### config.mk
export PLATFORM = ihp-sg13g2
export DESIGN_NAME = vga_write_arbiter
export DESIGN_NICKNAME = d
export VERILOG_FILES = /design/src/rtl/vga_write_arbiter_pkg.sv /design/src/rtl/vga_write_fifo.sv /design/src/rtl/vga_write_arbiter.sv
export SDC_FILE = /design/constraint.sdc
export NUM_CORES = 1
export LEC_CHECK = 0
export BUFFER_PORTS_ARGS = -buffer_cell sg13g2_buf_4
export CAP_MARGIN = 5
export CORE_ASPECT_RATIO = 1.1
export CORE_MARGIN = 22
export CORE_UTILIZATION = 50
export DETAILED_ROUTE_END_ITERATION = 8
export PLACE_DENSITY = 0.86
export REMOVE_ABC_BUFFERS = 1
export SYNTH_ARGS = -nofsm -noshare
export SYNTH_HDL_FRONTEND = slang
export SYNTH_HIERARCHICAL = 1
export SYNTH_SLANG_ARGS = --single-unit
### constraint.sdc
create_clock -name clk -period 1.6 [get_ports clk]
set_input_delay 0.24 -clock clk [delete_from_list [all_inputs] [get_ports clk]]
set_output_delay 0.24 -clock clk [all_outputs]
set_load 0.1 [all_outputs]
### src/rtl/vga_write_arbiter_pkg.sv
// Shared definitions for the VGA write-port arbiter: issue-type codes,
// requester indices and the queued write entry.
package vga_write_arbiter_pkg;

    localparam int unsigned DATA_WIDTH       = 32;
    localparam int unsigned ISSUE_TYPE_WIDTH = 2;

    localparam logic [ISSUE_TYPE_WIDTH-1:0] ISSUE_NONE = 2'd0;
    localparam logic [ISSUE_TYPE_WIDTH-1:0] KEYPAD     = 2'd1;
    localparam logic [ISSUE_TYPE_WIDTH-1:0] SWITCH     = 2'd2;
    localparam logic [ISSUE_TYPE_WIDTH-1:0] CPU_STORE  = 2'd3;

    localparam int unsigned VGA_ARB_REQ_CPU    = 0;
    localparam int unsigned VGA_ARB_REQ_KEYPAD = 1;
    localparam int unsigned VGA_ARB_REQ_SWITCH = 2;

    typedef struct packed {
        logic [DATA_WIDTH-1:0]       data;
        logic [ISSUE_TYPE_WIDTH-1:0] itype;
    } vga_wr_entry_t;

endpackage

### src/rtl/vga_write_fifo.sv
// Synchronous FIFO with push/pop, occupancy count and full/empty flags.
// Push while full and pop while empty are ignored.
module vga_write_fifo #(
    parameter int unsigned WIDTH = 34,
    parameter int unsigned DEPTH = 4
) (
    input  logic                     clk,
    input  logic                     rst,
    input  logic                     i_push,
    input  logic [WIDTH-1:0]         i_push_data,
    input  logic                     i_pop,
    output logic [WIDTH-1:0]         o_head,
    output logic [$clog2(DEPTH):0]   o_count,
    output logic                     o_full,
    output logic                     o_empty
);

    localparam int unsigned PW = $clog2(DEPTH);
    localparam int unsigned CW = PW + 1;

    logic [WIDTH-1:0] r_mem [DEPTH];
    logic [PW-1:0]    r_wr_ptr;
    logic [PW-1:0]    r_rd_ptr;
    logic [CW-1:0]    r_count;
    logic             w_push;
    logic             w_pop;

    assign w_push  = i_push && !o_full;
    assign w_pop   = i_pop && !o_empty;
    assign o_full  = (r_count == CW'(DEPTH));
    assign o_empty = (r_count == '0);
    assign o_count = r_count;
    assign o_head  = r_mem[r_rd_ptr];

    // Pointer and occupancy bookkeeping; pointers wrap naturally (power-of-two depth).
    always_ff @(posedge clk) begin
        if (rst) begin
            r_wr_ptr <= '0;
            r_rd_ptr <= '0;
            r_count  <= '0;
        end else begin
            if (w_push) r_wr_ptr <= r_wr_ptr + PW'(1);
            if (w_pop)  r_rd_ptr <= r_rd_ptr + PW'(1);
            case ({w_push, w_pop})
                2'b10:   r_count <= r_count + CW'(1);
                2'b01:   r_count <= r_count - CW'(1);
                default: r_count <= r_count;
            endcase
        end
    end

    // Storage array; contents need no reset since pointers gate visibility.
    always_ff @(posedge clk) begin
        if (w_push) r_mem[r_wr_ptr] <= i_push_data;
    end

endmodule

### src/rtl/vga_write_arbiter.sv
// Round-robin arbiter sharing the VGA output-unit write port between
// requesters, buffered through a small FIFO and optionally drained only
// during blanking so the displayed frame does not tear.
module vga_write_arbiter
    import vga_write_arbiter_pkg::*;
#(
    parameter int unsigned NUM_REQ    = 3,
    parameter int unsigned FIFO_DEPTH = 4,
    parameter int unsigned BLANK_ONLY = 1
) (
    input  logic                                 clk,
    input  logic                                 rst,
    input  logic [NUM_REQ-1:0]                   req,
    input  logic [DATA_WIDTH*NUM_REQ-1:0]        req_data,
    input  logic [ISSUE_TYPE_WIDTH*NUM_REQ-1:0]  req_type,
    output logic [NUM_REQ-1:0]                   gnt,
    input  logic                                 display_en,
    output logic                                 vga_write_enable,
    output logic [DATA_WIDTH-1:0]                vga_store_data,
    output logic [ISSUE_TYPE_WIDTH-1:0]          issue_type,
    output logic                                 fifo_full,
    output logic                                 busy
);

    localparam int unsigned RR_W    = (NUM_REQ > 1) ? $clog2(NUM_REQ) : 1;
    localparam int unsigned ENTRY_W = $bits(vga_wr_entry_t);
    localparam int unsigned CNT_W   = $clog2(FIFO_DEPTH) + 1;

    logic [RR_W-1:0]             r_rr_ptr;
    logic                        r_disp_meta;
    logic                        r_disp_s;
    logic                        r_we;
    logic [DATA_WIDTH-1:0]       r_data;
    logic [ISSUE_TYPE_WIDTH-1:0] r_type;

    logic [NUM_REQ-1:0]          w_gnt;
    logic                        w_gnt_vld;
    logic [RR_W-1:0]             w_gnt_idx;
    vga_wr_entry_t               w_push_entry;
    vga_wr_entry_t               w_head;
    logic                        w_pop;
    logic                        w_full;
    logic                        w_empty;
    logic [CNT_W-1:0]            w_count;

    // Round-robin scan starting at r_rr_ptr; picks the first asserted request.
    always_comb begin
        int unsigned idx;
        idx          = 0;
        w_gnt        = '0;
        w_gnt_vld    = 1'b0;
        w_gnt_idx    = '0;
        w_push_entry = '0;
        if (!rst && !w_full) begin
            for (int unsigned k = 0; k < NUM_REQ; k++) begin
                idx = (32'(r_rr_ptr) + k) % NUM_REQ;
                if (!w_gnt_vld && req[idx]) begin
                    w_gnt_vld          = 1'b1;
                    w_gnt[idx]         = 1'b1;
                    w_gnt_idx          = RR_W'(idx);
                    w_push_entry.data  = req_data[idx*DATA_WIDTH +: DATA_WIDTH];
                    w_push_entry.itype = req_type[idx*ISSUE_TYPE_WIDTH +: ISSUE_TYPE_WIDTH];
                end
            end
        end
    end

    // Next search starts just after the last winner.
    always_ff @(posedge clk) begin
        if (rst) begin
            r_rr_ptr <= '0;
        end else if (w_gnt_vld) begin
            r_rr_ptr <= (w_gnt_idx == RR_W'(NUM_REQ - 1)) ? '0 : w_gnt_idx + RR_W'(1);
        end
    end

    // Two-flop display_en synchronizer; resets to active video so nothing drains early.
    always_ff @(posedge clk) begin
        if (rst) begin
            r_disp_meta <= 1'b1;
            r_disp_s    <= 1'b1;
        end else begin
            r_disp_meta <= display_en;
            r_disp_s    <= r_disp_meta;
        end
    end

    assign w_pop = !w_empty && ((BLANK_ONLY == 0) || !r_disp_s);

    vga_write_fifo #(
        .WIDTH (ENTRY_W),
        .DEPTH (FIFO_DEPTH)
    ) u_fifo (
        .clk         (clk),
        .rst         (rst),
        .i_push      (w_gnt_vld),
        .i_push_data (w_push_entry),
        .i_pop       (w_pop),
        .o_head      (w_head),
        .o_count     (w_count),
        .o_full      (w_full),
        .o_empty     (w_empty)
    );

    // Output registers: one-cycle strobe per popped entry, data/type hold otherwise.
    always_ff @(posedge clk) begin
        if (rst) begin
            r_we   <= 1'b0;
            r_data <= '0;
            r_type <= ISSUE_NONE;
        end else begin
            r_we <= w_pop;
            if (w_pop) begin
                r_data <= w_head.data;
                r_type <= w_head.itype;
            end
        end
    end

    assign gnt              = w_gnt;
    assign vga_write_enable = r_we;
    assign vga_store_data   = r_data;
    assign issue_type       = r_type;
    assign fifo_full        = w_full;
    assign busy             = (w_count != '0) || r_we;

endmodule

==> impl_results.md, run 1 <==
- CP startpoint kind: register
- Crit end category: output pin
- Starting density of the core: 50.6%
- Layout area overhead: 32.1%
- Syn Inst Count: 743
- Layout cell share with drive strength beyond 1: 22.2%
- Max-fanout violation count: 1
- Hold Path Class: in2reg
- Io pins: 148
- Post-synth cell types: 36
- Crit path max fanout: 7
- Cell area after placement: 20200 sq um
- Die height: 235 um
- Worst-path cell chain: nor2b_2 -> and2_2 -> a21o_2 -> buf_8 -> and2_1 -> buf_8
- Initial antenna violation count: 0
- Clk_skew: 6.42 ps
- CTS H-tree depth: 5
- Final HPWL DP: 26.7 mm
- Failing checks: fanout limit
- CP bufs+invs: 2
- WP data required: 1360 ps
- Max-Cap Viols: 0
- Worst Tran Pin Value: 296 ps
- Crit-path most repeated cell: buf_8
- Inserted tap cell count: 0
- Total power: 13300 uW
- Pre-Repair DR Iteration Count: 4
- GR peak layer: Metal2
- Routed len/inst: 30.5 um
- Final Hold Viols: 0
- PortBufs: 147
- Seq cells post-synth: 184
- Worst-case clock buffer depth: 3
- Metal2 Track Usage GR: 25.6%
- Final net count: 1271
- Metal3 usage in global routing: 12.6%
- Synth warn: 4
- Fin area: 21900 sq um
- Die W: 218 um
- RSZ-0062 raised after global routing: yes
- Pwr dens: 609 nW/um^2
- Post-DR vias/cell: 5.89
- Critical path arrival: 1300 ps
- Routability cong.: 0.536
- Slowest cell on crit path: dfrbpq_2
- Leakage: 0.864 uW
- Proportion of netlist area held by the largest area contributor: 54.4%
- Time the worst path needs with I/O delays and setup: 1540 ps
- Via count: 6887
- Post-synth top flop: dfrbpq_1
- Mapped Area: 16600 sq um
- WL final: 35.7 mm
- CTS tree: built
- Initial DRC Count: 411
- Pin count of the biggest net entering global routing: 17
- Hold-fix buffers, CTS: 0
- Gr usage total: 9.24%
- Final setup viols: 0
- CTS Buf Count: 49
- Core ar.: 32700 sq um
- Maximum clock frequency: 0.649 GHz
- Skew-Pair Late Insertion Delay: 380 ps
- DIE AREA: 51200 sq um
- Status: finished, violations left
- Period utilization: 96.3%
- CP peak stage delay: 210 ps
- Antenna viol nets, final: 0
- Crit Path Category: reg2out
- First-pass GRT wire length: 53.1 mm
- Ant. Diodes: 0
- CP top delay family: simple AND/OR/NAND/NOR gates
- Peak supply drop: 12.7 mV
- GR Util Metal4: 0.403%
- Congestion Overflow GR: 0
- DRC: 0
- Post-layout util: 66.9%
- Clk slew on worst S/H paths: 30 ps
- Top post-synthesis cells by area: dfrbpq_1 54%, mux2_1 15%, mux4_1 7.8%, a21oi_1 4.9%, nand2_1 4.1%
- Area leader, netlist: dfrbpq_1
- Syn avg cell area: 22.3 sq um
- # rows: 50
- Pins Over Slew Limit: 0
- Post-synthesis sequential area ratio: 54.4%
- CTS Root Buffer Type: buf_8
- CTS Sinks: 184
- Worst slew margin: 88.2%
- Vias in the first global route: 7212
## stage by stage
stage	cells	TNS (ps)	worst slack, ps	hold slack (ps)
detailed placement	1106	-244	-44.7	287
global placement	1106	0	17.7	283
floorplan	865	-158300	-1250	266
CTS	1166	-2.86	-2.86	29.7
global route	1169	-466	-40.3	20.9
finish	1169	0	58.8	51.8
## flip-flops by register name (all words and copies together) (netlist names), named ones only
signal and cells:
issue_type 2, r_disp_meta 1, r_disp_s 1, r_rr_ptr 2, u_fifo/o_count 3, u_fifo/r_mem 136
u_fifo/r_rd_ptr 2, u_fifo/r_wr_ptr 2, vga_store_data 32, vga_write_enable 1
## layout by cell type, fill, tap and decap left out, types with 3 or more instances in the layout
master,instances
nor2b_1,12
inv_1,17
a21oi_1,87
nand3b_1,3
a22oi_1,42
nand3_1,8
mux2_1,137
nor3_2,3
buf_4,157
buf_16,18
tiehi,184
mux4_1,34
nor2_1,25
nor3_1,3
buf_2,16
buf_8,50
buf_1,55
or2_1,5
o21ai_1,7
nand2_1,94
nand2b_1,3
a21oi_2,4
dfrbpq_1,182
## path summary, 6_finish.rpt
path                           from                   to  slack (ps)  cells after the start
setup / recovery        r_rr_ptr[1]               gnt[2]          60                      6
hold / removal           display_en          r_disp_meta          50                      2
setup reg to reg  u_fifo/o_count[0]  u_fifo/r_mem[1][21]          70                     11
hold reg to reg         r_disp_meta             r_disp_s         300                      1
## worst register-to-register path, delay by kind of cell, from the launching register on
family,cells,stage delay (ps)
compound gates,2,190
buf+inv,4,480
flops,1,180
mux,1,180
simple gates,4,370
## cells in the mapped netlist, drive strengths merged (5+ instances only)
master  count
a21oi      91
a22oi      42
buf        60
dfrbpq    184
inv         9
mux2      137
mux4       34
nand2      94
nand2b      5
nand3       8
nor2       27
nor2b      13
nor3        6
o21ai       7
or2         6
## power by group
part           switching (uW)  internal (uW)  total [uW]
clock network            1460           2980        4450
logic                     561            807        1370
registers                 274           7240        7520
## routing by layer
metal / up-vias / wire length, um
Metal2: 3158 / 20400
Metal4: 0 / 1590
Metal5: - / 0
Metal1: 3521 / -
Metal3: 208 / 13800
## area by class of cell
cell class / instances / area [sq um]
inverters: 9 / 49.0
clock buffers: 49 / 1500
multi-input cells: 488 / 6650
fillers: 1422 / 10800
clock inverters: 8 / 43.5
repair buffers: 247 / 3310
flip-flops and latches: 184 / 9020
tie cells: 184 / 1340
## kinds of logic after synthesis
group           after synthesis  share of synthesized area (%)
buf+inv                      69                           5.65
other cells                   2                         0.0875
flops                       184                           54.4
compound gates              142                           8.34
xor+xnor                      3                          0.263
mux                         171                           22.8
simple gates                172                           8.51
## what timing repair did
item	CTS	global route
resized for setup	11	19
setup endpoints to repair	28	86
setup buffers	3	3
hold endpoints to repair	0	0
pin swaps	0	4
Note: power is estimated with default switching activity, not from simulation.
==> run 2: changes to the inputs <==
--- a/config.mk
+++ b/config.mk
@@ -5,13 +5,12 @@
 export SDC_FILE = /design/constraint.sdc
 export NUM_CORES = 1
 export LEC_CHECK = 0
-export BUFFER_PORTS_ARGS = -buffer_cell sg13g2_buf_4
+export BUFFER_PORTS_ARGS = -buffer_cell sg13g2_buf_2
 export CAP_MARGIN = 5
-export CORE_ASPECT_RATIO = 1.1
 export CORE_MARGIN = 22
 export CORE_UTILIZATION = 50
 export DETAILED_ROUTE_END_ITERATION = 8
-export PLACE_DENSITY = 0.86
+export PLACE_DENSITY_LB_ADDON = 0.08
 export REMOVE_ABC_BUFFERS = 1
 export SYNTH_ARGS = -nofsm -noshare
 export SYNTH_HDL_FRONTEND = slang
==> run 2 against run 1 <==
Effect of this change: the flow still finishes with violations (fanout limit); worst hold slack worse by 14 ps; global-route usage is 0.70 points lower; largest cell class unchanged; sequential share of layout area is 1.3 points higher; via count is 6.8% lower.
==> impl_results.md, run 2 (synthesis results as in run 1) <==
- Status: finished, violations left
- Failing checks: fanout limit
- Initial DRC Count: 193
- Initial antenna violation count: 0
- # rows: 48
- Vias in the first global route: 7144
- Worst Tran Pin Value: 353 ps
- Crit Path Category: reg2out
- Leakage: 0.880 uW
- CTS Sinks: 184
- Max-fanout violation count: 1
- Final HPWL DP: 25.2 mm
- Starting density of the core: 50.2%
- WP data required: 1360 ps
- CP startpoint kind: register
- Via count: 6418
- Pre-Repair DR Iteration Count: 4
- Crit path max fanout: 5
- Storage element area: 9020 sq um
- Worst slew margin: 85.9%
- Time the worst path needs with I/O delays and setup: 1530 ps
- Commonest non-fill, non-tap cell in the layout: tiehi
- Post-DR vias/cell: 5.41
- Peak supply drop: 6.47 mV
- DIE AREA: 51100 sq um
- Multi-input gate area: 6650 sq um
- Hold-fix buffers, CTS: 0
- Gr usage total: 8.54%
- Io pins: 148
- Ant. Diodes: 0
- Most frequent cells in the layout: 184 x tiehi, 182 x dfrbpq_1, 167 x buf_2
- CTS H-tree depth: 5
- Filler cell count: 1614
- Pwr dens: 621 nW/um^2
- Final net count: 1289
- Core ar.: 33000 sq um
- Metal2 wire length: 17.1 mm
- Final setup viols: 0
- Pins Over Slew Limit: 0
- Routability cong.: 0.560
- Congestion Overflow GR: 0
- Critical path arrival: 1290 ps
- WL final: 32.3 mm
- Max reg flops: 136
- Worst-case clock buffer depth: 3
- Period utilization: 95.9%
- Metal4 WL: 281 um
- PortBufs: 147
- Max-Cap Viols: 0
- Pin count of the biggest net entering global routing: 17
- Biggest register: u_fifo/r_mem
- Die W: 226 um
- Fin area: 21200 sq um
- CTS Root Buffer Type: buf_8
- Clk_skew: 5.37 ps
- Die height: 226 um
- Maximum clock frequency: 0.651 GHz
- CTS tree: built
- DR WL Metal3: 14.9 mm
- Inserted tap cell count: 0
- Layout cell share with drive strength beyond 1: 22.3%
- Fin worst setup slack: 65.0 ps
- Routed len/inst: 27.2 um
- Final Hold Viols: 0
- Placed instance count: 1114
- Skew-Pair Late Insertion Delay: 370 ps
- Non-filler cells, final: 1187
- First-pass GRT wire length: 50.0 mm
- Post-layout util: 64.3%
- DRC: 0
- Antenna viol nets, final: 0
- Pre-CTS setup slack: 18.7 ps
- CTS Buf Count: 49
- Cell area after placement: 19400 sq um
- Fin Hold WS: 38.2 ps
- Clk slew on worst S/H paths: 30 ps
- Hold Path Class: in2reg
- Crit end category: output pin
- Layout area overhead: 28.0%
-- run 2: critical path: stages (launching register included) --
cell and delay [ps]:
dfrbpq_2 210, nand2b_2 110, buf_1 70, o21ai_1 90, buf_2 100, nor3_1 110
buf_4 140, buf_16 90
-- run 2: path summary, 6_finish.rpt --
path	from	end	slack [ps]	cells after the start
worst max-delay path	r_rr_ptr[1]	gnt[0]	70	7
worst min-delay path	display_en	r_disp_meta	40	2
worst max register to register	u_fifo/o_count[0]	u_fifo/r_mem[3][0]	110	9
worst min register to register	r_disp_meta	r_disp_s	290	1
-- run 2: layout make-up --
cell class,instances,area share [%]
clock buffers,49,7.08
clock inverters,8,0.205
inverters,9,0.231
multi-input cells,488,31.3
flip-flops and latches,184,42.5
tie cells,184,6.29
repair buffers,265,12.4
-- run 2: timing repair --
item                                    CTS  global route
pin swaps                                 2             7
setup buffers                             3            14
endpoints found under the setup margin    2           131
gates resized for setup                   7            21
-- run 2: power by group --
| part | switching (uW) | internal, uW | total, uW |
|---|---|---|---|
| clock | 1430 | 2980 | 4410 |
| combinational | 529 | 759 | 1290 |
| sequential | 244 | 7240 | 7490 |
-- run 2: through the flow --
step / setup TNS (ps) / total power, uW
global route: -421 / 13600
detailed placement: 0 / 8800
CTS: 0 / 13200
finish: 0 / 13200
floorplan: -158300 / 8350
global placement: 0 / 8780
-- run 2: routing by layer --
metal,up-vias,part of all wire (%),track usage [%]
Metal2,2821,53,20.4
Metal4,0,0.87,0.0260
Metal1,3550,-,-
Metal5,-,0,0
Metal3,47,46,14.4
==> run 3: changes to the inputs <==
--- a/config.mk
+++ b/config.mk
@@ -6,11 +6,11 @@
 export NUM_CORES = 1
 export LEC_CHECK = 0
 export BUFFER_PORTS_ARGS = -buffer_cell sg13g2_buf_2
-export CAP_MARGIN = 5
-export CORE_MARGIN = 22
+export CAP_MARGIN = 20
+export CORE_MARGIN = 17
 export CORE_UTILIZATION = 50
 export DETAILED_ROUTE_END_ITERATION = 8
-export PLACE_DENSITY_LB_ADDON = 0.08
+export PLACE_DENSITY = 0.81
 export REMOVE_ABC_BUFFERS = 1
 export SYNTH_ARGS = -nofsm -noshare
 export SYNTH_HDL_FRONTEND = slang
==> run 3 against run 2 <==
Effect of this change: the flow still finishes with violations (fanout limit); clock skew increased by 2.4 ps; combinational power about the same; critical endpoint is now gnt[2]; wire length about the same; largest cell class unchanged; global-route usage increased by 0.57 points; largest power group unchanged; first-iteration DRC count increased by 64%; maximum frequency decreased by 0.26%.
==> impl_results.md, run 3 (synthesis results as in run 1) <==
- Maximum clock frequency: 0.650 GHz
- Clk slew on worst S/H paths: 30 ps
- Final HPWL DP: 24.6 mm
- # rows: 47
- Pins Over Slew Limit: 0
- WL final: 32.3 mm
- Hold Path Class: in2reg
- Max reg flops: 136
- Worst slew margin: 87.5%
- Crit path launch: r_rr_ptr[1]
- Pwr dens: 623 nW/um^2
- WP data required: 1360 ps
- Pin count of the biggest net entering global routing: 17
- Routability cong.: 0.531
- Most frequent cells in the layout: 184 x tiehi, 182 x dfrbpq_1, 165 x buf_2
- CTS Buf Count: 49
- Starting density of the core: 51.5%
- Initial DRC Count: 317
- Via count: 6645
- Failing checks: fanout limit
- Critical path arrival: 1300 ps
- Antenna viol nets, final: 0
- Final net count: 1285
- Time the worst path needs with I/O delays and setup: 1540 ps
- Pre-CTS setup slack: -66.5 ps
- Pre-Repair DR Iteration Count: 4
- Die W: 216 um
- Ant. Diodes: 0
- Skew-Pair Late Insertion Delay: 380 ps
- CP top delay family: simple AND/OR/NAND/NOR gates
- Status: finished, violations left
- Worst hold start: rst
- CTS Root Buffer Type: buf_8
- Worst-path cell chain: nand2b_2 -> a21oi_2 -> a21o_1 -> buf_8 -> buf_8 -> and2_2 -> buf_16
- Leakage: 0.849 uW
- Final setup viols: 0
- Peak supply drop: 7.97 mV
- Clk_skew: 7.73 ps
- CP peak stage delay: 200 ps
- CTS Sinks: 184
- Fin worst setup slack: 61.0 ps
- Reg-to-Reg Start: r_rr_ptr[1]
- Crit end category: output pin
- Slowest cell on crit path: dfrbpq_2
- Io pins: 148
- Max-Cap Viols: 0
- CP bufs+invs: 3
- Crit Path Category: reg2out
- Crit-path most repeated cell: buf_8
- Inserted tap cell count: 0
- First-pass GRT wire length: 49.5 mm
- DRC: 0
- Worst-case clock buffer depth: 3
- Die height: 216 um
- PortBufs: 147
- Routed len/inst: 27.3 um
- Biggest register: u_fifo/r_mem
- Layout cell share with drive strength beyond 1: 22.1%
- Congestion Overflow GR: 0
- Placed instance count: 1116
- Non-filler cells, final: 1183
- Period utilization: 96.2%
- Final Hold Viols: 0
- DIE AREA: 46700 sq um
- Vias in the first global route: 7087
- Max-fanout violation count: 1
- CP startpoint kind: register
- Initial antenna violation count: 0
- CTS H-tree depth: 5
- Core ar.: 32200 sq um
- Post-DR vias/cell: 5.62
- RSZ-0062 raised after global routing: yes
- Crit path max fanout: 5
- CTS tree: built
- Worst Tran Pin Value: 314 ps
- Gr usage total: 9.11%
- Layout area overhead: 27.8%
- Commonest non-fill, non-tap cell in the layout: tiehi
## run 3: where the power goes
| part | switching, uW | total (uW) | internal [uW] |
|---|---|---|---|
| clock | 1450 | 4430 | 2980 |
| sequential | 254 | 7500 | 7240 |
| combinational | 538 | 1290 | 752 |
## run 3: per-stage QoR
| step | hold slack (ps) | total power [uW] | utilization (%) | TNS, ps | area, sq um |
|---|---|---|---|---|---|
| 2_1_floorplan | 266 | 8350 | - | -158300 | 17000 |
| 3_3_place_gp | 282 | 8750 | 60.4 | -554 | 19500 |
| 3_5_place_dp | 286 | 8800 | 60.4 | -1520 | 19500 |
| 4_1_cts | 9.23 | 13200 | 65.5 | 0 | 21100 |
| 5_1_grt | 47.3 | 13600 | 65.8 | -57.9 | 21200 |
| 6_report | 62.6 | 13200 | 65.8 | 0 | 21200 |
## run 3: per-layer routing
metal   vias to the layer above  GRT usage, %  routed length, um
Metal1                     3548             -                  -
Metal2                     2998          23.3              18100
Metal3                       97          14.0              13600
Metal4                        2         0.168                576
Metal5                        -             0                 17
## run 3: cell type report
type / count / area [sq um]
Clock buffer: 49 / 1500
Clock inverter: 8 / 43.5
Fill cell: 1452 / 11000
Inverter: 9 / 49.0
Multi-Input combinational cell: 488 / 6670
Sequential cell: 184 / 9020
Tie cell: 184 / 1340
Timing Repair Buffer: 261 / 2580
## run 3: timing repair
action                                 4_1_cts  5_1_grt
pin swaps                                    3        6
endpoints found under the hold margin        0        1
setup endpoints to repair                   12       43
hold buffers                                 0        1
setup buffers                                4        6
gates resized for setup                     10        9
## run 3: final timing paths
| kind | end | slack (ps) | depth (start not counted) |
|---|---|---|---|
| max | gnt[2] | 60 | 7 |
| min | vga_store_data[26] | 60 | 2 |
| max reg2reg | u_fifo/r_mem[2][4] | 130 | 9 |
| min reg2reg | r_disp_s | 290 | 1 |
